<file path="src/rtl/window_allocator_if.sv">
// Issue/positioner/output bundle between an issuer and one window_allocator slot.
// The master modport is the issuer/positioner/conv side, the slave modport is the allocator.
interface window_allocator_if #(
  parameter int DATA_WIDTH   = 8,
  parameter int MAX_HALFSIZE = 2
);
  localparam int MAX_WIN = (2*MAX_HALFSIZE+1)*(2*MAX_HALFSIZE+1);

  logic [7:0]                    image_dim;
  logic [8:0]                    image_depth;
  logic [1:0]                    filter_halfsize;
  logic [7:0]                    positioner_x;
  logic [7:0]                    positioner_y;
  logic                          positioner_select;
  logic [7:0]                    issue_x;
  logic [7:0]                    issue_y;
  logic [DATA_WIDTH-1:0]         issue_data;
  logic                          issue_en;
  logic                          issue_block;
  logic [MAX_WIN*DATA_WIDTH-1:0] out_window;
  logic                          out_valid;
  logic                          out_ready;
  logic [7:0]                    out_x;
  logic [7:0]                    out_y;
  logic [8:0]                    out_channel;
  logic                          busy;
  logic                          pos_err;

  modport master (
    output image_dim, image_depth, filter_halfsize,
    output positioner_x, positioner_y, positioner_select,
    output issue_x, issue_y, issue_data, issue_en, out_ready,
    input  issue_block, out_window, out_valid, out_x, out_y, out_channel, busy, pos_err
  );

  modport slave (
    input  image_dim, image_depth, filter_halfsize,
    input  positioner_x, positioner_y, positioner_select,
    input  issue_x, issue_y, issue_data, issue_en, out_ready,
    output issue_block, out_window, out_valid, out_x, out_y, out_channel, busy, pos_err
  );
endinterface

</file>
<file path="src/rtl/window_allocator.sv">
// One allocator slot: latches a window centre, captures issued pixels inside it and presents
// the full window once per depth channel. ALLOC_PAD_ZERO_EN enables zero padding of edge windows.
module window_allocator #(
  parameter int DATA_WIDTH   = 8,
  parameter int MAX_HALFSIZE = 2
) (
  input logic              clk,
  input logic              rst,
  window_allocator_if.slave bus
);
  localparam int WS      = 2*MAX_HALFSIZE+1;
  localparam int MAX_WIN = WS*WS;
  localparam int CW      = $clog2(MAX_WIN+1);
  localparam int KW      = $clog2(MAX_WIN);

  typedef enum logic [1:0] {
    S_IDLE    = 2'd0,
    S_COLLECT = 2'd1,
    S_FULL    = 2'd2
  } state_t;

  state_t                        r_state;
  logic [7:0]                    r_x;
  logic [7:0]                    r_y;
  logic [1:0]                    r_h;
  logic [8:0]                    r_channel;
  logic [MAX_WIN-1:0]            r_valid;
  logic [MAX_WIN*DATA_WIDTH-1:0] r_window;
  logic [CW-1:0]                 r_count;
  logic [CW-1:0]                 r_win;
  logic                          r_issue_block;
  logic                          r_out_valid;
  logic                          r_busy;
  logic                          r_pos_err;

  logic [MAX_WIN-1:0] w_pad_sel;
  logic [MAX_WIN-1:0] w_pad_cur;
  logic [CW-1:0]      w_pad_sel_cnt;
  logic [CW-1:0]      w_pad_cur_cnt;
  logic               w_sel_ok;
  logic [9:0]         w_dx;
  logic [9:0]         w_dy;
  logic [9:0]         w_span;
  logic               w_hit;
  logic [KW-1:0]      w_k;
  logic               w_new;
  logic [CW-1:0]      w_count_next;

  function automatic logic [CW-1:0] win_cells(input logic [1:0] h);
    int side;
    side = 2*int'(h) + 1;
    return CW'(side*side);
  endfunction

  function automatic logic [CW-1:0] popcount(input logic [MAX_WIN-1:0] m);
    logic [CW-1:0] c;
    c = '0;
    for (int i = 0; i < MAX_WIN; i++) begin
      c = c + {{(CW-1){1'b0}}, m[i]};
    end
    return c;
  endfunction

`ifdef ALLOC_PAD_ZERO_EN
  // Cells whose image coordinate falls outside 0..dim-1 are pre-marked valid with data 0
  function automatic logic [MAX_WIN-1:0] pad_mask(input logic [7:0] cx, input logic [7:0] cy,
                                                  input logic [1:0] h, input logic [7:0] dim);
    logic [MAX_WIN-1:0] m;
    m = '0;
    for (int dy = 0; dy < WS; dy++) begin
      for (int dx = 0; dx < WS; dx++) begin
        int side;
        int px;
        int py;
        int k;
        side = 2*int'(h) + 1;
        px   = int'(cx) - int'(h) + dx;
        py   = int'(cy) - int'(h) + dy;
        k    = dy*side + dx;
        if (dx < side && dy < side && k < MAX_WIN &&
            (px < 0 || py < 0 || px >= int'(dim) || py >= int'(dim))) begin
          m[k] = 1'b1;
        end
      end
    end
    return m;
  endfunction

  assign w_pad_sel = pad_mask(bus.positioner_x, bus.positioner_y, bus.filter_halfsize, bus.image_dim);
  assign w_pad_cur = pad_mask(r_x, r_y, r_h, bus.image_dim);
`else
  logic w_outside;
  assign w_outside = ({6'd0, bus.filter_halfsize} > bus.positioner_x) ||
                     ({6'd0, bus.filter_halfsize} > bus.positioner_y) ||
                     (({1'b0, bus.positioner_x} + {7'd0, bus.filter_halfsize}) >= {1'b0, bus.image_dim}) ||
                     (({1'b0, bus.positioner_y} + {7'd0, bus.filter_halfsize}) >= {1'b0, bus.image_dim});
  assign w_pad_sel = '0;
  assign w_pad_cur = '0;
`endif

  assign w_pad_sel_cnt = popcount(w_pad_sel);
  assign w_pad_cur_cnt = popcount(w_pad_cur);

  // Positioner assignment acceptance
  always_comb begin
    w_sel_ok = 1'b0;
    if (int'(bus.filter_halfsize) > MAX_HALFSIZE) begin
      w_sel_ok = 1'b0;
    end
`ifndef ALLOC_PAD_ZERO_EN
    else if (w_outside) begin
      w_sel_ok = 1'b0;
    end
`endif
    else begin
      w_sel_ok = 1'b1;
    end
  end

  // Offsets are 10-bit signed so a pixel left/above the window yields a negative value
  assign w_dx         = {2'b00, bus.issue_x} - {2'b00, r_x} + {8'd0, r_h};
  assign w_dy         = {2'b00, bus.issue_y} - {2'b00, r_y} + {8'd0, r_h};
  assign w_span       = {7'd0, r_h, 1'b0};
  assign w_hit        = bus.issue_en && (r_state == S_COLLECT) && !w_dx[9] && !w_dy[9] &&
                        (w_dx <= w_span) && (w_dy <= w_span);
  assign w_k          = KW'(w_dy) * KW'(w_span + 10'd1) + KW'(w_dx);
  assign w_new        = w_hit && !r_valid[w_k];
  assign w_count_next = r_count + {{(CW-1){1'b0}}, w_new};

  // Slot state machine, capture buffer and registered outputs
  always_ff @(posedge clk or posedge rst) begin
    if (rst) begin
      r_state       <= S_IDLE;
      r_x           <= 8'd0;
      r_y           <= 8'd0;
      r_h           <= 2'd0;
      r_channel     <= 9'd0;
      r_valid       <= '0;
      r_window      <= '0;
      r_count       <= '0;
      r_win         <= '0;
      r_issue_block <= 1'b0;
      r_out_valid   <= 1'b0;
      r_busy        <= 1'b0;
      r_pos_err     <= 1'b0;
    end else begin
      r_pos_err <= 1'b0;
      case (r_state)
        S_IDLE: begin
          if (bus.positioner_select) begin
            if (w_sel_ok) begin
              r_state   <= S_COLLECT;
              r_busy    <= 1'b1;
              r_x       <= bus.positioner_x;
              r_y       <= bus.positioner_y;
              r_h       <= bus.filter_halfsize;
              r_channel <= 9'd0;
              r_valid   <= w_pad_sel;
              r_count   <= w_pad_sel_cnt;
              r_win     <= win_cells(bus.filter_halfsize);
              r_window  <= '0;
            end else begin
              r_pos_err <= 1'b1;
            end
          end
        end
        S_COLLECT: begin
          r_pos_err <= bus.positioner_select;
          if (w_hit) begin
            r_window[w_k*DATA_WIDTH +: DATA_WIDTH] <= bus.issue_data;
            r_valid[w_k]                           <= 1'b1;
          end
          r_count <= w_count_next;
          if (w_count_next == r_win) begin
            r_state       <= S_FULL;
            r_issue_block <= 1'b1;
            r_out_valid   <= 1'b1;
          end
        end
        S_FULL: begin
          r_pos_err <= bus.positioner_select;
          if (bus.out_ready) begin
            r_issue_block <= 1'b0;
            r_out_valid   <= 1'b0;
            if (r_channel == bus.image_depth - 9'd1) begin
              r_state <= S_IDLE;
              r_busy  <= 1'b0;
            end else begin
              r_state   <= S_COLLECT;
              r_channel <= r_channel + 9'd1;
              r_valid   <= w_pad_cur;
              r_count   <= w_pad_cur_cnt;
              r_window  <= '0;
            end
          end
        end
        default: begin
          r_state       <= S_IDLE;
          r_busy        <= 1'b0;
          r_issue_block <= 1'b0;
          r_out_valid   <= 1'b0;
        end
      endcase
    end
  end

  assign bus.issue_block = r_issue_block;
  assign bus.out_window  = r_window;
  assign bus.out_valid   = r_out_valid;
  assign bus.out_x       = r_x;
  assign bus.out_y       = r_y;
  assign bus.out_channel = r_channel;
  assign bus.busy        = r_busy;
  assign bus.pos_err     = r_pos_err;
endmodule

</file>
<file path="src/flat_wrapper.sv">
// flat-port wrapper written by rule: the top's interface ports become plain ports
module window_allocator_flat 
#(
  parameter int DATA_WIDTH   = 8,
  parameter int MAX_HALFSIZE = 2
)
  (clk, rst, bus_image_dim, bus_image_depth, bus_filter_halfsize, bus_positioner_x, bus_positioner_y, bus_positioner_select, bus_issue_x, bus_issue_y, bus_issue_data, bus_issue_en, bus_out_ready, bus_issue_block, bus_out_window, bus_out_valid, bus_out_x, bus_out_y, bus_out_channel, bus_busy, bus_pos_err);
  window_allocator_if #(.DATA_WIDTH(DATA_WIDTH), .MAX_HALFSIZE(MAX_HALFSIZE)) bus_i ();
  input logic clk;
  input logic rst;
  input wire logic [$bits(bus_i.image_dim)-1:0] bus_image_dim;
  input wire logic [$bits(bus_i.image_depth)-1:0] bus_image_depth;
  input wire logic [$bits(bus_i.filter_halfsize)-1:0] bus_filter_halfsize;
  input wire logic [$bits(bus_i.positioner_x)-1:0] bus_positioner_x;
  input wire logic [$bits(bus_i.positioner_y)-1:0] bus_positioner_y;
  input wire logic [$bits(bus_i.positioner_select)-1:0] bus_positioner_select;
  input wire logic [$bits(bus_i.issue_x)-1:0] bus_issue_x;
  input wire logic [$bits(bus_i.issue_y)-1:0] bus_issue_y;
  input wire logic [$bits(bus_i.issue_data)-1:0] bus_issue_data;
  input wire logic [$bits(bus_i.issue_en)-1:0] bus_issue_en;
  input wire logic [$bits(bus_i.out_ready)-1:0] bus_out_ready;
  output wire logic [$bits(bus_i.issue_block)-1:0] bus_issue_block;
  output wire logic [$bits(bus_i.out_window)-1:0] bus_out_window;
  output wire logic [$bits(bus_i.out_valid)-1:0] bus_out_valid;
  output wire logic [$bits(bus_i.out_x)-1:0] bus_out_x;
  output wire logic [$bits(bus_i.out_y)-1:0] bus_out_y;
  output wire logic [$bits(bus_i.out_channel)-1:0] bus_out_channel;
  output wire logic [$bits(bus_i.busy)-1:0] bus_busy;
  output wire logic [$bits(bus_i.pos_err)-1:0] bus_pos_err;
  assign bus_i.image_dim = bus_image_dim;
  assign bus_i.image_depth = bus_image_depth;
  assign bus_i.filter_halfsize = bus_filter_halfsize;
  assign bus_i.positioner_x = bus_positioner_x;
  assign bus_i.positioner_y = bus_positioner_y;
  assign bus_i.positioner_select = bus_positioner_select;
  assign bus_i.issue_x = bus_issue_x;
  assign bus_i.issue_y = bus_issue_y;
  assign bus_i.issue_data = bus_issue_data;
  assign bus_i.issue_en = bus_issue_en;
  assign bus_i.out_ready = bus_out_ready;
  assign bus_issue_block = bus_i.issue_block;
  assign bus_out_window = bus_i.out_window;
  assign bus_out_valid = bus_i.out_valid;
  assign bus_out_x = bus_i.out_x;
  assign bus_out_y = bus_i.out_y;
  assign bus_out_channel = bus_i.out_channel;
  assign bus_busy = bus_i.busy;
  assign bus_pos_err = bus_i.pos_err;
  window_allocator #(.DATA_WIDTH(DATA_WIDTH), .MAX_HALFSIZE(MAX_HALFSIZE)) u_core (.clk(clk), .rst(rst), .bus(bus_i));
endmodule
</file>
<file path="config.mk">
export PLATFORM = ihp-sg13g2
export DESIGN_NAME = window_allocator_flat
export DESIGN_NICKNAME = d
export VERILOG_FILES = /design/src/rtl/window_allocator_if.sv /design/src/rtl/window_allocator.sv /design/src/flat_wrapper.sv
export SDC_FILE = /design/constraint.sdc
export NUM_CORES = 1
export LEC_CHECK = 0
export ABC_CLOCK_PERIOD_IN_PS = 6700
export BUFFER_PORTS_ARGS = -buffer_cell sg13g2_buf_1
export CORE_ASPECT_RATIO = 1.75
export CORE_UTILIZATION = 53
export CTS_BUF_LIST = sg13g2_buf_16
export CTS_CLUSTER_SIZE = 7
export DETAILED_ROUTE_END_ITERATION = 8
export PLACE_DENSITY = 0.77
export SETUP_SLACK_MARGIN = 0.15
export SYNTH_ARGS = -nofsm -noshare
export SYNTH_HDL_FRONTEND = slang
export SYNTH_SLANG_ARGS = --single-unit
</file>
<file path="constraint.sdc">
create_clock -name clk -period 6.7 [get_ports clk]
set_clock_uncertainty 0.05 [all_clocks]
set_input_delay 0.335 -clock clk [delete_from_list [all_inputs] [get_ports clk]]
set_output_delay 0.335 -clock clk [all_outputs]
set_load 0.1 [all_outputs]
</file>
<file path="ihp-sg13g2_excerpts/config.mk">
# Excerpt of ihp-sg13g2/config.mk
# A value set with ?= is a default, which the design's own settings replace.
export DONT_USE_CELLS += \
sg13g2_lgcp_1 \
sg13g2_sighold \
sg13g2_slgcp_1 \
sg13g2_dfrbp_2
export MIN_ROUTING_LAYER    ?= Metal2
export MAX_ROUTING_LAYER    ?= Metal5
</file>
<file path="ihp-sg13g2_excerpts/tech.lef">
# Excerpt of ihp-sg13g2/lef/sg13g2_tech.lef
LAYER Metal1
  TYPE ROUTING ;
  DIRECTION HORIZONTAL ;
  PITCH 0.42 ;
  WIDTH 0.16 ;
END Metal1
LAYER Metal2
  TYPE ROUTING ;
  DIRECTION VERTICAL ;
  PITCH 0.48 ;
  WIDTH 0.20 ;
END Metal2
LAYER Metal3
  TYPE ROUTING ;
  DIRECTION HORIZONTAL ;
  PITCH 0.42 ;
  WIDTH 0.20 ;
END Metal3
LAYER Metal4
  TYPE ROUTING ;
  DIRECTION VERTICAL ;
  PITCH 0.48 ;
  WIDTH 0.20 ;
END Metal4
LAYER Metal5
  TYPE ROUTING ;
  DIRECTION HORIZONTAL ;
  PITCH 0.42 ;
  WIDTH 0.20 ;
END Metal5
# Excerpt of ihp-sg13g2/lef/sg13g2_stdcell.lef
SITE CoreSite
  CLASS CORE ;
  SIZE 0.48 BY 3.78 ;
END CoreSite
</file>
<file path="ihp-sg13g2_excerpts/setRC.tcl">
# Excerpt of ihp-sg13g2/setRC.tcl
# kohm/um and pF/um, for estimates until the routed wires are extracted.
set_layer_rc -layer Metal2 -resistance 2.53519E-03 -capacitance 1.69121E-04
set_layer_rc -layer Metal3 -resistance 1.54329E-03 -capacitance 1.82832E-04
set_layer_rc -layer Metal4 -resistance 6.31424E-04 -capacitance 1.66454E-04
set_layer_rc -layer Metal5 -resistance 6.84051E-04 -capacitance 8.57431E-05
set_wire_rc -signal -resistance 2.07259E-03 -capacitance 1.73072E-04
set_wire_rc -clock -resistance 2.48603E-03 -capacitance 1.44812E-04
</file>
<file path="ihp-sg13g2_excerpts/cells.lib">
/* Excerpt of the cell library that the flow read, with its values unchanged. Cells: for some kinds
   of gate, the type with the most total area after synthesis (run 1). Some cells of the worst setup
   path after synthesis (run 1) are included. Some of that path's arcs have their delay table, with
   only the index points near the path's slews and loads. Of an arc's conditions, only those that
   set its delay on the path are kept. Further tables are examples, with their first few index
   points only. Everything else is left out. */
/* ihp-sg13g2/lib/sg13g2_stdcell_typ_1p20V_25C.lib */
library (sg13g2_stdcell_typ_1p20V_25C) {
  delay_model : table_lookup;
  capacitive_load_unit (1,pf);
  leakage_power_unit : "1pW";
  time_unit : "1ns";
  voltage_unit : "1V";
  nom_temperature : 25;
  nom_voltage : 1.2;
  operating_conditions (sg13g2_stdcell_typ_1p20V_25C) {
    process : 1;
    temperature : 25;
    voltage : 1.2;
  }
  lu_table_template (TIMING_DELAY_7x7ds1) {
    variable_1 : input_net_transition;
    variable_2 : total_output_net_capacitance;
  }
  power_lut_template (passive_POWER_7x1ds1) {
    variable_1 : input_transition_time;
  }
  cell (sg13g2_a21oi_1) {
    area : 9.072;
    cell_leakage_power : 114.477;
    pin (Y) {
      direction : "output";
      function : "!((A1*A2)+B1)";
    }
    pin (A1) {
      direction : "input";
      capacitance : 0.00301392;
    }
    pin (A2) {
      direction : "input";
      capacitance : 0.00304949;
    }
    pin (B1) {
      direction : "input";
      capacitance : 0.00287829;
    }
  }
  cell (sg13g2_a221oi_1) {
    area : 14.5152;
    pin (Y) {
      direction : "output";
      function : "!((A1*A2)+(B1*B2)+C1)";
      timing () {
        related_pin : "B1";
        timing_sense : negative_unate;
        timing_type : combinational;
        when : "(A1 * !A2 * B2 * !C1)";
        cell_fall (TIMING_DELAY_7x7ds1) {
          index_1 ("0.0966, 0.174, 0.3294");
          index_2 ("0.001, 0.0234, 0.039");
          values ( \
            "0.0772352, 0.182867, 0.247744", \
            "0.0973099, 0.22022, 0.288454", \
            "0.125271, 0.279726, 0.35872" \
          );
        }
      }
    }
    pin (A1) {
      direction : "input";
      capacitance : 0.00296655;
    }
    pin (A2) {
      direction : "input";
      capacitance : 0.00300247;
    }
    pin (B1) {
      direction : "input";
      capacitance : 0.00292453;
    }
    pin (B2) {
      direction : "input";
      capacitance : 0.00302059;
    }
    pin (C1) {
      direction : "input";
      capacitance : 0.0028559;
    }
  }
  cell (sg13g2_buf_1) {
    area : 7.2576;
    cell_leakage_power : 110.317;
    pin (X) {
      direction : "output";
      function : "A";
    }
    pin (A) {
      direction : "input";
      capacitance : 0.00226339;
    }
  }
  cell (sg13g2_buf_4) {
    area : 14.5152;
    pin (X) {
      direction : "output";
      function : "A";
      timing () {
        related_pin : "A";
        timing_sense : positive_unate;
        timing_type : combinational;
        cell_rise (TIMING_DELAY_7x7ds1) {
          index_1 ("0.0186, 0.0966, 0.174, 0.3294, 0.6408, 1.263");
          index_2 ("0.001, 0.0936");
          values ( \
            "0.0708627, 0.146472", \
            "0.112562, 0.189354", \
            "0.142069, 0.221334", \
            "0.186016, 0.270647", \
            "0.250398, 0.343617", \
            "0.343592, 0.452729" \
          );
        }
      }
    }
    pin (A) {
      direction : "input";
      capacitance : 0.00370215;
    }
  }
  cell (sg13g2_dfrbpq_1) {
    area : 48.9888;
    cell_leakage_power : 510.516;
    pin (Q) {
      direction : "output";
      function : "IQ";
    }
    pin (CLK) {
      direction : "input";
      capacitance : 0.00276968;
      internal_power () {
        rise_power (passive_POWER_7x1ds1) {
          index_1 ("0.0186, 0.0966");
          values ( \
            "0.0110468, 0.0106605" \
          );
        }
      }
    }
    pin (D) {
      direction : "input";
      capacitance : 0.00141962;
    }
    pin (RESET_B) {
      direction : "input";
      capacitance : 0.00508666;
    }
    ff (IQ,IQN) {
      clear : "RESET_B'";
      clocked_on : "CLK";
      next_state : "D";
    }
  }
  cell (sg13g2_mux2_1) {
    area : 18.144;
    cell_leakage_power : 246.339;
    pin (X) {
      direction : "output";
      function : "(!S*A0)+(S*A1)";
    }
    pin (A0) {
      direction : "input";
      capacitance : 0.00278055;
    }
    pin (A1) {
      direction : "input";
      capacitance : 0.00288461;
    }
    pin (S) {
      direction : "input";
      capacitance : 0.00505031;
    }
  }
  cell (sg13g2_nor2_1) {
    area : 7.2576;
    cell_leakage_power : 82.9235;
    pin (Y) {
      direction : "output";
      function : "!(A+B)";
    }
    pin (A) {
      direction : "input";
      capacitance : 0.00304068;
    }
    pin (B) {
      direction : "input";
      capacitance : 0.00291906;
    }
  }
  cell (sg13g2_nor2_2) {
    area : 10.8864;
    pin (Y) {
      direction : "output";
      function : "!(A+B)";
      timing () {
        related_pin : "B";
        timing_sense : negative_unate;
        timing_type : combinational;
        cell_fall (TIMING_DELAY_7x7ds1) {
          index_1 ("0.0186, 0.0966");
          index_2 ("0.001, 0.0234, 0.039");
          values ( \
            "0.0197571, 0.0476104, 0.0650549", \
            "0.0386333, 0.0870498, 0.10944" \
          );
        }
      }
    }
    pin (A) {
      direction : "input";
      capacitance : 0.00580332;
    }
    pin (B) {
      direction : "input";
      capacitance : 0.00560432;
    }
  }
  cell (sg13g2_xnor2_1) {
    area : 14.5152;
    pin (Y) {
      direction : "output";
      function : "!(A^B)";
      timing () {
        related_pin : "A";
        timing_sense : positive_unate;
        timing_type : combinational;
        when : "B";
        cell_rise (TIMING_DELAY_7x7ds1) {
          index_1 ("0.0186, 0.0966, 0.174");
          index_2 ("0.001, 0.0234");
          values ( \
            "0.0729248, 0.140903", \
            "0.10391, 0.172873", \
            "0.125105, 0.195179" \
          );
        }
      }
    }
    pin (A) {
      direction : "input";
      capacitance : 0.00562179;
    }
    pin (B) {
      direction : "input";
      capacitance : 0.00508831;
    }
  }
}
</file>
# Word-level counts from Yosys, hierarchy flattened
# Cells that the tools add are included.
# totals
regBits	267
latch_bits	0
mem_bits_rw	0
romBits	0
input_bits	64
output_inout_bits	229
wordCells	122
n_memories	0
# classes
add_sub_neg	13
mul	2
div_mod_pow	0
n_lt_le_gt_ge	9
eq_ne	11
shifts	2
muxes	46
bitwise	3
reduce_logical	24
# ops
op	n
$mux W200	5
$pmux W200 S3	1
$bwmux W200	1
$shift A8 B34 Y200 const A	1
$shiftx A8 B34 Y200	1
$mux W25	5
$pmux W25 S3	1
$mux W9	4
$neg A8 Y34	1
$mul A32 B32 Y5	1
$or A25 B25 Y25	1
$add A10 B2 Y10	2
$le A10 B3 Y1	2
$mux W5	4
$add A8 B2 Y9	2
$ge A9 B8 Y1	2
$pmux W9 S2	1
$sub A8 B8 Y9	2
$gt A2 B8 Y1	2
$pmux W5 S3	1
$reduce_and A5 Y1	3
$mux W1	13
$add A9 B1 Y9 const B	1
$eq A9 B9 Y1	1
30 further kinds	52

# Logic depth before layout (Yosys ltp)
# Gate-level depths: netlist (run 1).
# logic_depth
word_depth	12
mapped_depth	21
mapped_depth_nobuf	13

# Least setup slack after synthesis (run 1)
# No wires, ideal clock.
# synth_path
path_kind	flip-flop to flip-flop
startpoint	reg u_core.r_x[0] (netlist: u_core.bus.out_x[0])
endpoint	reg u_core.r_window[92] (netlist: u_core.bus.out_window[92])
setup_ns	0.124
arrival_time_ns	2.890
required_time_ns	6.526
path_slack_ns	3.636
stages_incl_launch_ff	19
path_buffers	5
synth_period_minus_slack_ns	3.064
cell_sequence	dfrbpq_1 > buf_4 > nor2b_1 > a22oi_1 > a221oi_1 > buf_2 > xnor2_1 > buf_4 > nor4_1 > nor4_2 > a221oi_1 > nor4_2 > xor2_1 > buf_8 > mux2_1 > nor4_1 > buf_2 > nor2_2 > mux2_1
# synth_between
elab_chain_cells	9
# synth_lines
element	line_no	rtl
start: declaration	window_allocator.sv:23	logic [7:0] r_x;
start signal: assignment	window_allocator.sv:154	r_x <= bus.positioner_x;
$sub A8 B8 Y9 (*)	window_allocator.sv:121	assign w_dx = {2'b00, bus.issue_x} - {2'b00, r_x} + {8'd0, r_h};
$add A10 B2 Y10 (*)	window_allocator.sv:121	
parallel branches: the longest is 7 deep, another holds $neg A8 Y34	n/a	
end signal: indexed assignment	window_allocator.sv:170	r_window[w_k*DATA_WIDTH +: DATA_WIDTH] <= bus.issue_data;
end: declaration	window_allocator.sv:28	logic [MAX_WIN*DATA_WIDTH-1:0] r_window;
# Every way passes the cells marked *. The select of a mux whose other input is x is not followed.
# A chain may end at the register's enable or synchronous reset.

# Worst setup path in the final report (run 1)
# layout_path
startpoint	reg u_core.r_x[0] (netlist: u_core.bus.out_x[0])
endpoint	reg u_core.r_window[169] (netlist: u_core.bus.out_window[169])
# The elaborated chain is that of the path after synthesis.

# The excerpt's cells in the synthesized netlist (run 1)
# synth_cell_usage
cell	n	area_um2
dfrbpq_1	264	12933.0
mux2_1	195	3538.1
nor2_1	242	1756.3
buf_1	123	892.7
a21oi_1	87	789.3
xnor2_1	49	711.2
buf_4	27	391.9
a221oi_1	18	261.3
nor2_2	2	21.8
types not in the excerpt (27)	671	6582.0
all cells	1678	27877.6

# Slew, load and delay along the worst setup path after synthesis (run 1)
# No wires, ideal clock.
# synth_path_start
path_kind	flip-flop to flip-flop
launch_clk_at_ns	0.0000
# synth_arcs
cell	pins	edge_in_out	input_slew_ns	fanout	load_cap_pF	arc_delay_ns	t_out_ns
dfrbpq_1	CLK to Q	rise to rise	0.0000	2	0.1039	0.4358	0.4358
buf_4	A to X	rise to rise	0.4256	7	0.0209	0.2246	0.6604
nor2b_1	B_N to Y	rise to rise	0.0555	3	0.0098	0.1391	0.7996
a22oi_1	A2 to Y	rise to fall	0.1013	1	0.0030	0.0890	0.8885
a221oi_1	A1 to Y	fall to rise	0.0590	1	0.0027	0.1364	1.0249
buf_2	A to X	rise to rise	0.1060	8	0.0288	0.1397	1.1646
xnor2_1	A to Y	rise to rise	0.0709	1	0.0039	0.1025	1.2671
buf_4	A to X	rise to rise	0.0721	7	0.0231	0.1177	1.3848
nor4_1	A to Y	rise to fall	0.0421	1	0.0058	0.0525	1.4374
nor4_2	A to Y	fall to rise	0.0654	5	0.0143	0.2066	1.6439
a221oi_1	B1 to Y	rise to fall	0.1830	1	0.0054	0.1232	1.7671
nor4_2	D to Y	fall to rise	0.0982	1	0.0052	0.1126	1.8797
xor2_1	B to X	rise to rise	0.1134	3	0.0200	0.2218	2.1015
buf_8	A to X	rise to rise	0.1926	10	0.0405	0.1388	2.2402
mux2_1	S to X	rise to fall	0.0409	3	0.0112	0.1782	2.4184
nor4_1	C to Y	fall to rise	0.0586	1	0.0027	0.1298	2.5482
buf_2	A to X	rise to rise	0.1126	6	0.0291	0.1424	2.6906
nor2_2	B to Y	rise to fall	0.0718	4	0.0200	0.0682	2.7588
mux2_1	S to X	fall to rise	0.0527	1	0.0014	0.1314	2.8902
# synth_capture
arrival_time_ns	2.8902
required_time_ns	6.5262
path_slack_ns	3.6360

==> results of run 1 <==
[registers in the layout, summed over array words and instances (netlist names)]
register,count
u_core.bus.out_x,8
u_core.bus.out_window,200
u_core.bus.out_y,8
u_core.bus.busy,1
u_core.r_valid,25
u_core.bus.pos_err,1
u_core.bus.out_channel,9
u_core.bus.issue_block,1
u_core.r_state,2
u_core.r_win,3
u_core.r_h,1
u_core.r_count,5
[stage by stage]
step | worst slack (ns) | std cells | area [sq um] | utilization, % | hold slack, ns
floorplan | 1.65 | 1678 | 27900 | - | 0.210
global placement | 2.51 | 1867 | 28900 | 55.9 | 0.222
detailed placement | 2.27 | 1867 | 28900 | 55.9 | 0.224
CTS | 2.36 | 1917 | 31100 | 60.2 | 0.158
global route | 1.95 | 1917 | 31100 | 60.2 | 0.162
finish | 2.30 | 1917 | 31100 | 60.2 | 0.193
[cell families (layout without fill, tap and decap cells)]
kind of cell    Yosys count  count (layout)  share of synthesized area, %
simple gates            624             624                          19.4
flops                   264             264                          46.4
compound gates          260             260                          9.60
buf+inv                 259             498                          7.84
mux                     196             196                          12.8
xor+xnor                 75              75                          3.91
[layout make-up]
| type | instances | area [sq um] |
|---|---|---|
| fill | 2574 | 20500 |
| clock buffer | 49 | 2220 |
| multi-input combinational | 1155 | 12800 |
| timing repair buffer | 399 | 2900 |
| inverter | 49 | 269 |
| sequential | 264 | 12900 |
| clock inverter | 1 | 7.26 |
[final timing paths]
path / startpoint / to / slack, ns
min reg2reg: u_core.r_valid[24] / u_core.r_valid[24] / 0.23
max: u_core.bus.out_x[0] / u_core.bus.out_window[169] / 2.30
min in group asynchronous: rst / u_core.bus.out_window[34] / 0.31
max reg2reg: u_core.bus.out_x[0] / u_core.bus.out_window[169] / 2.30
min: bus_positioner_select / u_core.bus.pos_err / 0.19
max in group asynchronous: rst / u_core.bus.out_window[158] / 4.66
[cells in the mapped netlist]
cell / n
a221oi_1: 18
nand2b_1: 26
nor4_1: 24
a21o_1: 49
and4_1: 7
buf_4: 27
a22oi_1: 17
nand3_1: 71
a21oi_1: 87
nor3_2: 5
buf_8: 6
nand4_1: 20
buf_1: 123
nor3_1: 39
nand3b_1: 4
nand2_1: 59
mux4_1: 1
nand2_2: 3
o21ai_1: 87
nor2_1: 242
nor2b_1: 44
a21oi_2: 2
or4_1: 4
buf_2: 54
dfrbpq_1: 264
and3_1: 9
and2_1: 43
nor2_2: 2
mux2_1: 195
or3_1: 6
nor4_2: 4
xnor2_1: 49
or2_1: 12
inv_1: 48
inv_2: 1
xor2_1: 26
[critical path: stages, from the launching register on]
cell and delay (ns):
dfrbpq_1 0.28, nor2b_1 0.21, a22oi_1 0.11, a221oi_1 0.48
xnor2_1 0.42, nor4_1 0.16, nor4_2 0.27, a221oi_1 0.14
nor4_2 0.12, xor2_1 0.32, buf_1 0.27, xnor2_1 0.37
nor3_1 0.20, buf_1 0.18, a21oi_1 0.42, mux2_1 0.27
[layer usage]
metal / global-route usage [%] / part of all wire, % / vias to the layer above / routed length, microns
Metal5: 0 / 0.073 / - / 46
Metal2: 31.0 / 53 / 6276 / 33100
Metal3: 15.9 / 41 / 565 / 25500
Metal1: - / - / 6348 / -
Metal4: 0.519 / 6.7 / 4 / 4220
==> flow_summary_export.csv, run 1 <==
group,metric,value,unit
sta,max_fanout_violation_count,0,
layout,final_common_cell,"buf_1",
floorplanning,core.rowCount,79,
synth,yosys.area.top_type,"dfrbpq_1",
run_status,status,"finished clean",
setup_path,worstSetupStartpointType,"register",
synth,netlist_area,27900,sq um
cts,post_cts.resized_instances,0,
synth,synth_net_count,1742,
sta,layout_min_cycle_time,4.40,ns
detailed_routing,vias,13200,
place,final_estimated_routing_congestion_in_global_placement,0.544,
synth,yosysTopAreaCellShare,46.4,%
global_route,largest_net_degree_at_the_start_of_global_routing,9,
floorplanning,design.die.area,70500,sq um
cts,clock_tree.buffer_depth,3,
detailed_routing,route.antenna.remaining_nets,0,
cts,h-tree-depth,3,
cts,path_clk_slew,0.03,ns
floorplanning,taps,0,
detailed_routing,wl_per_cell,32.8,microns
global_route,first_pass_grt_wire_length,94200,microns
sta,setup-tns-final,0,ns
global_route,number_of_antenna_violations_at_the_first_check_in_global_routing,0,
floorplanning,chipHeight,338,microns
setup_path,critical_path_class,"reg2reg",
flow_run,max_cap_check_violation_count,0,
global_route,globalRouteTotalUtil,11.5,%
sta,timing_max_transition_violations_final,0,
detailed_routing,vias_per_cell,6.88,
layout,final_layout_size_suffix_gt1_share,3.50,%
setup_path,critical_path_peak_fanout,8,
worst_hold_path,worst_hold_path_type,"in2reg",
floorplanning,fp.dieW,208,microns
floorplanning,core_area,51600,sq um
sta,fmax,227,MHz
setup_path,timing.critical_path.arrival,4.49,ns
sta,fin_crit_sh,65.7,%
sta,timing.final.setup_violations,0,
floorplanning,io_pins,293,
sta,unrepaired_setup_endpoints_after_global_routing,"no",
synth,netlist_top_cells_area,"dfrbpq_1 (46%), mux2_1 (13%), nor2_1 (6.3%)",
synth,yosys_register_bits,264,
synth,ys_seq_area_share,46.4,%
sta,hold_violations,0,
synth,netlist_instances,1678,
sta,worstMarginPinSlew,0.923,ns
synth,synth_cell_types,36,
cts,cts_setup_buffers,0,
cts,tritoncts,"built",
synth,ys.warnings.count,1,
cts,post_cts_hold_buffer_count,0,
setup_path,r2r.worst_path.cells,15,
place,portBuffers,292,
global_route,first_global_vias,12600,
detailed_routing,drt_iter0_markers,1008,
worst_hold_path,hold-path-cell-count,2,
sta,max_slew_margin,63.2,%
layout,fin_nets,1980,
layout,mostFrequentLayoutCells,"buf_1 (399), dfrbpq_1 (264), nor2_1 (242)",
floorplanning,initial_utilization,54.0,%
global_route,globalRoute.totalOverflow,0,
layout,synth_to_final_area_change,11.5,%
setup_path,crit_path_end_kind,"register",
cts,clock_tree.root_cell,"buf_16",
place,dpl.hpwl,49500,microns
layout,antenna_cells,0,
detailed_routing,detailedRoute.firstPassIterationCount,5,
detailed_routing,routed_wirelength,62900,microns
cts,cts_inserted_buffers,47,
cts,clk_latency,0.27,ns
cts,clock-sinks,264,
synth,post_synth.cell_area_avg,16.6,sq um
setup_path,cp_data_required_time,6.79,ns
detailed_routing,drt_drc_violations_left,0,
Power of run 1 is left out: the tool's default activity adds up to more than one toggle a clock period on the data nets, which glitch-free logic cannot reach.
==> run 2: changes to the inputs <==
--- a/config.mk
+++ b/config.mk
@@ -5,7 +5,7 @@
 export SDC_FILE = /design/constraint.sdc
 export NUM_CORES = 1
 export LEC_CHECK = 0
-export ABC_CLOCK_PERIOD_IN_PS = 6700
+export ABC_CLOCK_PERIOD_IN_PS = 4100
 export BUFFER_PORTS_ARGS = -buffer_cell sg13g2_buf_1
 export CORE_ASPECT_RATIO = 1.75
 export CORE_UTILIZATION = 53
==> constraint.sdc (replaced) <==
create_clock -name clk -period 4.1 [get_ports clk]
set_clock_uncertainty 0.05 [all_clocks]
set_input_delay 0.205 -clock clk [delete_from_list [all_inputs] [get_ports clk]]
set_output_delay 0.205 -clock clk [all_outputs]
set_load 0.1 [all_outputs]
==> run 2 against run 1 <==
Global-route usage grew 0.18 points. Critical path depth did not move. Sequential share of layout area is 0.23 points lower. Utilization increased by 0.33 points. Non-clock buffer count up 19. Maximum frequency grew 20%. Die area did not move. Routed wire length grew 1.4%. Hold slack worse by 0.13 ns. Design area rose by 0.55%. First-iteration DRC count decreased by 9.0%. Worst setup slack worse by 1.9 ns. Critical path type unchanged. Critical endpoint is now u_core.bus.out_window[99].
==> flow_summary_export.csv, run 2 (synthesized netlist as in run 1, its figures left out) <==
group,metric,value,unit
global_route,largest_net_degree_at_the_start_of_global_routing,9,
floorplanning,taps,0,
layout,fill_cells,2564,
layout,mostFrequentLayoutCells,"buf_1 (414), dfrbpq_1 (264), nor2_1 (242)",
setup_path,critical_path_peak_fanout,8,
layout,final_layout_size_suffix_gt1_share,3.93,%
layout,largest_register_ffs,200,
cts,path_clk_slew,0.02,ns
global_route,number_of_antenna_violations_at_the_first_check_in_global_routing,0,
place,final_estimated_routing_congestion_in_global_placement,0.547,
cts,h-tree-depth,3,
sta,fmax,273,MHz
global_route,globalRoute.totalOverflow,0,
sta,timing.final.setup_violations,0,
setup_path,worstSetupStartpointType,"register",
floorplanning,chipHeight,338,microns
cts,post_cts.resized_instances,0,
floorplanning,initial_utilization,54.0,%
floorplanning,io_pins,293,
place,portBuffers,292,
setup_path,critical_path_buffer_and_inverter_count,3,
layout,instances_no_fill,1936,
sta,max_slew_margin,76.7,%
global_route,first_pass_grt_wire_length,96200,microns
setup_path,critical_path.top_delay_family,"simple AND/OR/NAND/NOR gates",
detailed_routing,drt_drc_violations_left,0,
cts,clock-sinks,264,
cts,cts_inserted_buffers,47,
sta,setup-tns-final,0,ns
cts,post_cts_hold_buffer_count,0,
detailed_routing,drt_iter0_markers,917,
layout,final_common_cell,"buf_1",
place,dpl.hpwl,49500,microns
layout,finalCoreUtilization,60.6,%
detailed_routing,vias,13200,
layout,synth_to_final_area_change,12.1,%
setup_path,critical_path_class,"reg2reg",
floorplanning,core.rowCount,79,
sta,fin_crit_sh,89.5,%
sta,worstMarginPinSlew,0.584,ns
worst_hold_path,worst_hold_path_type,"in2reg",
detailed_routing,detailedRoute.firstPassIterationCount,4,
setup_path,worst_path_largest_cell_delay,0.38,ns
layout,fin_nets,1999,
global_route,first_global_vias,12700,
sta,max_fanout_violation_count,0,
flow_run,max_cap_check_violation_count,0,
detailed_routing,route.antenna.remaining_nets,0,
floorplanning,design.die.area,70500,sq um
cts,cts_setup_buffers,0,
cts,clock_tree.buffer_depth,3,
layout,antenna_cells,0,
setup_path,timing.critical_path.arrival,3.76,ns
detailed_routing,vias_per_cell,6.84,
cts,clk_latency,0.27,ns
sta,layout_min_cycle_time,3.67,ns
sta,hold_violations,0,
cts,tritoncts,"built",
sta,unrepaired_setup_endpoints_after_global_routing,"yes",
sta,timing_max_transition_violations_final,0,
cts,clock_tree.root_cell,"buf_16",
run_status,status,"finished clean",
setup_path,cp_data_required_time,4.20,ns
place,placed_instances,1886,
detailed_routing,wl_per_cell,32.9,microns
floorplanning,core_area,51600,sq um
setup_path,crit_path_end_kind,"register",
global_route,globalRouteTotalUtil,11.7,%
setup_path,crit_chain,"inv_1, a22oi_1, a221oi_1, xnor2_1, xor2_1, xnor2_1, mux2_1, o21ai_1, nor2_2, nand2b_1, buf_1, nand2_1, buf_1, nor2_1, mux2_1",
setup_path,critical_path.slowest_cell,"nand2_1",
detailed_routing,routed_wirelength,63700,microns
floorplanning,fp.dieW,208,microns
[run 2: cell types whose count changed in the layout (fill, tap and decap cells not counted)]
cell,change
buf_1,+15
inv_1,-1
nor3_1,-1
buf_2,+4
a21oi_2,+3
inv_2,+1
nor3_2,+1
a21oi_1,-3
[run 2: final timing paths]
check,depth (start not counted),endpoint,start,slack [ns]
worst max register to register,15,u_core.bus.out_window[99],u_core.r_h[0],0.43
min in group asynchronous,2,u_core.bus.out_window[32],rst,0.17
worst max-delay path,15,u_core.bus.out_window[99],u_core.r_h[0],0.43
max in group asynchronous,7,u_core.bus.out_x[3],rst,2.55
worst min-delay path,2,u_core.bus.pos_err,bus_positioner_select,0.06
worst min register to register,2,u_core.r_valid[9],u_core.r_valid[9],0.23
[run 2: final cells by class]
class	count	area [sq um]	area share, %
flip-flops and latches	264	12900	41.4
repair buffers	418	3040	9.73
multi-input cells	1155	12800	40.9
inverters	49	270	0.865
clock inverters	1	7.26	0.0232
clock buffers	49	2220	7.11
[run 2: stage by stage]
stage	area, sq um	hold WS (ns)	setup WS (ns)
floorplan	27900	0.210	1.04
global placement	29000	0.222	0.535
detailed placement	29000	0.224	0.415
CTS	31200	0.0494	0.432
global route	31300	0.0178	0.116
finish	31300	0.0633	0.432
[run 2: metal layers]
| layer | vias up | track usage [%] | wire (microns) |
|---|---|---|---|
| Metal5 | - | 0 | 11 |
| Metal1 | 6382 | - | - |
| Metal4 | 4 | 0.820 | 4240 |
| Metal2 | 6296 | 31.1 | 33800 |
| Metal3 | 553 | 16.2 | 25700 |
Power of run 2 is left out for the same reason.
==> run 3: changes to the inputs <==
--- a/config.mk
+++ b/config.mk
@@ -8,6 +8,7 @@
 export ABC_CLOCK_PERIOD_IN_PS = 4100
 export BUFFER_PORTS_ARGS = -buffer_cell sg13g2_buf_1
 export CORE_ASPECT_RATIO = 1.75
+export CORE_MARGIN = 20
 export CORE_UTILIZATION = 53
 export CTS_BUF_LIST = sg13g2_buf_16
 export CTS_CLUSTER_SIZE = 7
@@ -17,3 +18,4 @@
 export SYNTH_ARGS = -nofsm -noshare
 export SYNTH_HDL_FRONTEND = slang
 export SYNTH_SLANG_ARGS = --single-unit
+export TNS_END_PERCENT = 10
==> run 3 against run 2 <==
Via count down 0.70%. First-iteration DRC count down 1.5%. Sequential cell count unchanged. Utilization about the same. Count of clock-buffer cells in the layout unchanged. Maximum frequency down 2.3%. Design area about the same. Critical path depth unchanged. Register-to-register slack worse by 0.09 ns. Die area up 3.9%. Cell count up 0.21%. Critical endpoint is now u_core.bus.out_window[92].
==> flow_summary_export.csv, run 3 (synthesized netlist as in run 1, its figures left out) <==
group,metric,value,unit
layout,synth_to_final_area_change,12.2,%
setup_path,worstSetupStartpointType,"register",
cts,path_clk_slew,0.02,ns
cts,clock_tree.root_cell,"buf_16",
detailed_routing,routed_wirelength,63800,microns
floorplanning,taps,0,
flow_run,max_cap_check_violation_count,0,
global_route,grt_use_metal2,30.7,%
setup_path,reg2reg_from,"u_core.bus.out_y[0]",
place,final_estimated_routing_congestion_in_global_placement,0.561,
worst_hold_path,min-delay-start,"bus_positioner_select",
setup_path,cp_data_required_time,4.20,ns
worst_hold_path,min_delay_worst_endpoint,"u_core.bus.pos_err",
detailed_routing,routed-wl-metal4,3900,microns
cts,tritoncts,"built",
detailed_routing,detailedRoute.firstPassIterationCount,5,
cts,post_cts_hold_buffer_count,0,
sta,worstMarginPinSlew,0.575,ns
global_route,first_pass_grt_wire_length,95500,microns
layout,final_common_cell,"buf_1",
sta,timing_max_transition_violations_final,0,
floorplanning,initial_utilization,54.0,%
global_route,largest_net_degree_at_the_start_of_global_routing,9,
floorplanning,core.rowCount,79,
floorplanning,chipHeight,343,microns
setup_path,critical_path_peak_fanout,8,
global_route,grt_use_metal4,0.747,%
global_route,grt.busiest_layer,"Metal2",
setup_path,critical_path.reg2reg.endpoint,"u_core.bus.out_window[92]",
cts,cts_inserted_buffers,47,
layout,antenna_cells,0,
detailed_routing,metal2Wirelength,34000,microns
sta,max_fanout_violation_count,0,
setup_path,setup.reg_to_reg.worst_slack,0.34,ns
detailed_routing,vias,13100,
detailed_routing,metal3RoutedLength,25900,microns
detailed_routing,route.antenna.remaining_nets,0,
layout,final_layout_size_suffix_gt1_share,3.81,%
floorplanning,core_area,51600,sq um
sta,unrepaired_setup_endpoints_after_global_routing,"yes",
run_status,status,"finished clean",
sta,timing.final.setup_violations,0,
sta,fmax,266,MHz
place,portBuffers,292,
floorplanning,design.die.area,73300,sq um
sta,max_slew_margin,77.1,%
layout,fin_nets,2003,
global_route,first_global_vias,12700,
setup_path,r2r.worst_path.cells,15,
detailed_routing,drt_iter0_markers,903,
floorplanning,fp.dieW,213,microns
sta,hold_violations,0,
worst_hold_path,worst_hold_path_type,"in2reg",
setup_path,timing.critical_path.arrival,3.85,ns
sta,fin_crit_sh,91.6,%
detailed_routing,vias_per_cell,6.77,
worst_hold_path,hold-path-cell-count,2,
place,dpl.hpwl,51000,microns
sta,setup-tns-final,0,ns
detailed_routing,wl_per_cell,32.9,microns
cts,h-tree-depth,3,
setup_path,critical_path_class,"reg2reg",
cts,clk_latency,0.27,ns
global_route,globalRoute.totalOverflow,0,
cts,post_cts.resized_instances,0,
cts,clock-sinks,264,
setup_path,crit_path_end_kind,"register",
global_route,globalRouteTotalUtil,11.3,%
global_route,grt_util_metal3,15.7,%
detailed_routing,drt_drc_violations_left,0,
layout,mostFrequentLayoutCells,"buf_1 (420), dfrbpq_1 (264), nor2_1 (242)",
layout,largest_register_ffs,200,
cts,cts_setup_buffers,0,
floorplanning,io_pins,293,
cts,clock_tree.buffer_depth,3,
sta,layout_min_cycle_time,3.76,ns
global_route,number_of_antenna_violations_at_the_first_check_in_global_routing,0,
==> run 3: routing by layer <==
metal   vias to the layer above  share of wire [%]
Metal1                     6409                  -
Metal2                     6192                 53
Metal3                      538                 41
Metal4                        4                6.1
Metal5                        -              0.013
==> run 3: worst max-delay path, stage by stage (launching register included) <==
cell      delay [ns]
dfrbpq_1        0.26
nor2b_1         0.38
xnor2_1         0.29
xor2_1          0.19
a21oi_1         0.19
nor4_1          0.09
nor4_2          0.25
a221oi_1        0.15
nor4_2          0.12
xor2_1          0.34
buf_1           0.24
mux2_1          0.24
nor4_1          0.28
buf_1           0.27
nor2_2          0.13
mux2_1          0.15
==> run 3: per-stage QoR <==
step	cell area (sq um)	setup slack, ns	hold WS (ns)	utilization (%)	instances
after detailed placement	29000	0.365	0.225	56.3	1890
after floorplan	27900	1.04	0.210	-	1678
final	31300	0.344	0.0535	60.6	1940
after global placement	29000	0.507	0.222	56.3	1890
after CTS	31300	0.353	0.00849	60.6	1940
after global routing	31300	0.0361	0.00494	60.6	1940
==> run 3: worst max path at each step <==
stage	start	end	slack (ns)	cells after the start
finish	u_core.bus.out_y[0]	u_core.bus.out_window[92]	0.34	15
global route	u_core.bus.out_y[0]	u_core.bus.out_window[95]	0.04	15
CTS	u_core.bus.out_y[0]	u_core.bus.out_window[105]	0.35	14
detailed placement	u_core.bus.out_y[0]	u_core.bus.out_window[105]	0.37	14
global placement	bus_issue_y[1]	u_core.bus.out_window[108]	0.51	16
floorplan	u_core.bus.out_x[0]	u_core.bus.out_window[92]	1.04	18
==> run 3: area by class of cell <==
| cell class | count | area (sq um) |
|---|---|---|
| clock buffer | 49 | 2220 |
| clock inverter | 1 | 7.26 |
| fill | 2627 | 20300 |
| inverter | 49 | 270 |
| multi-input combinational | 1155 | 12800 |
| sequential | 264 | 12900 |
| timing repair buffer | 422 | 3070 |
Power of run 3 is left out for the same reason.
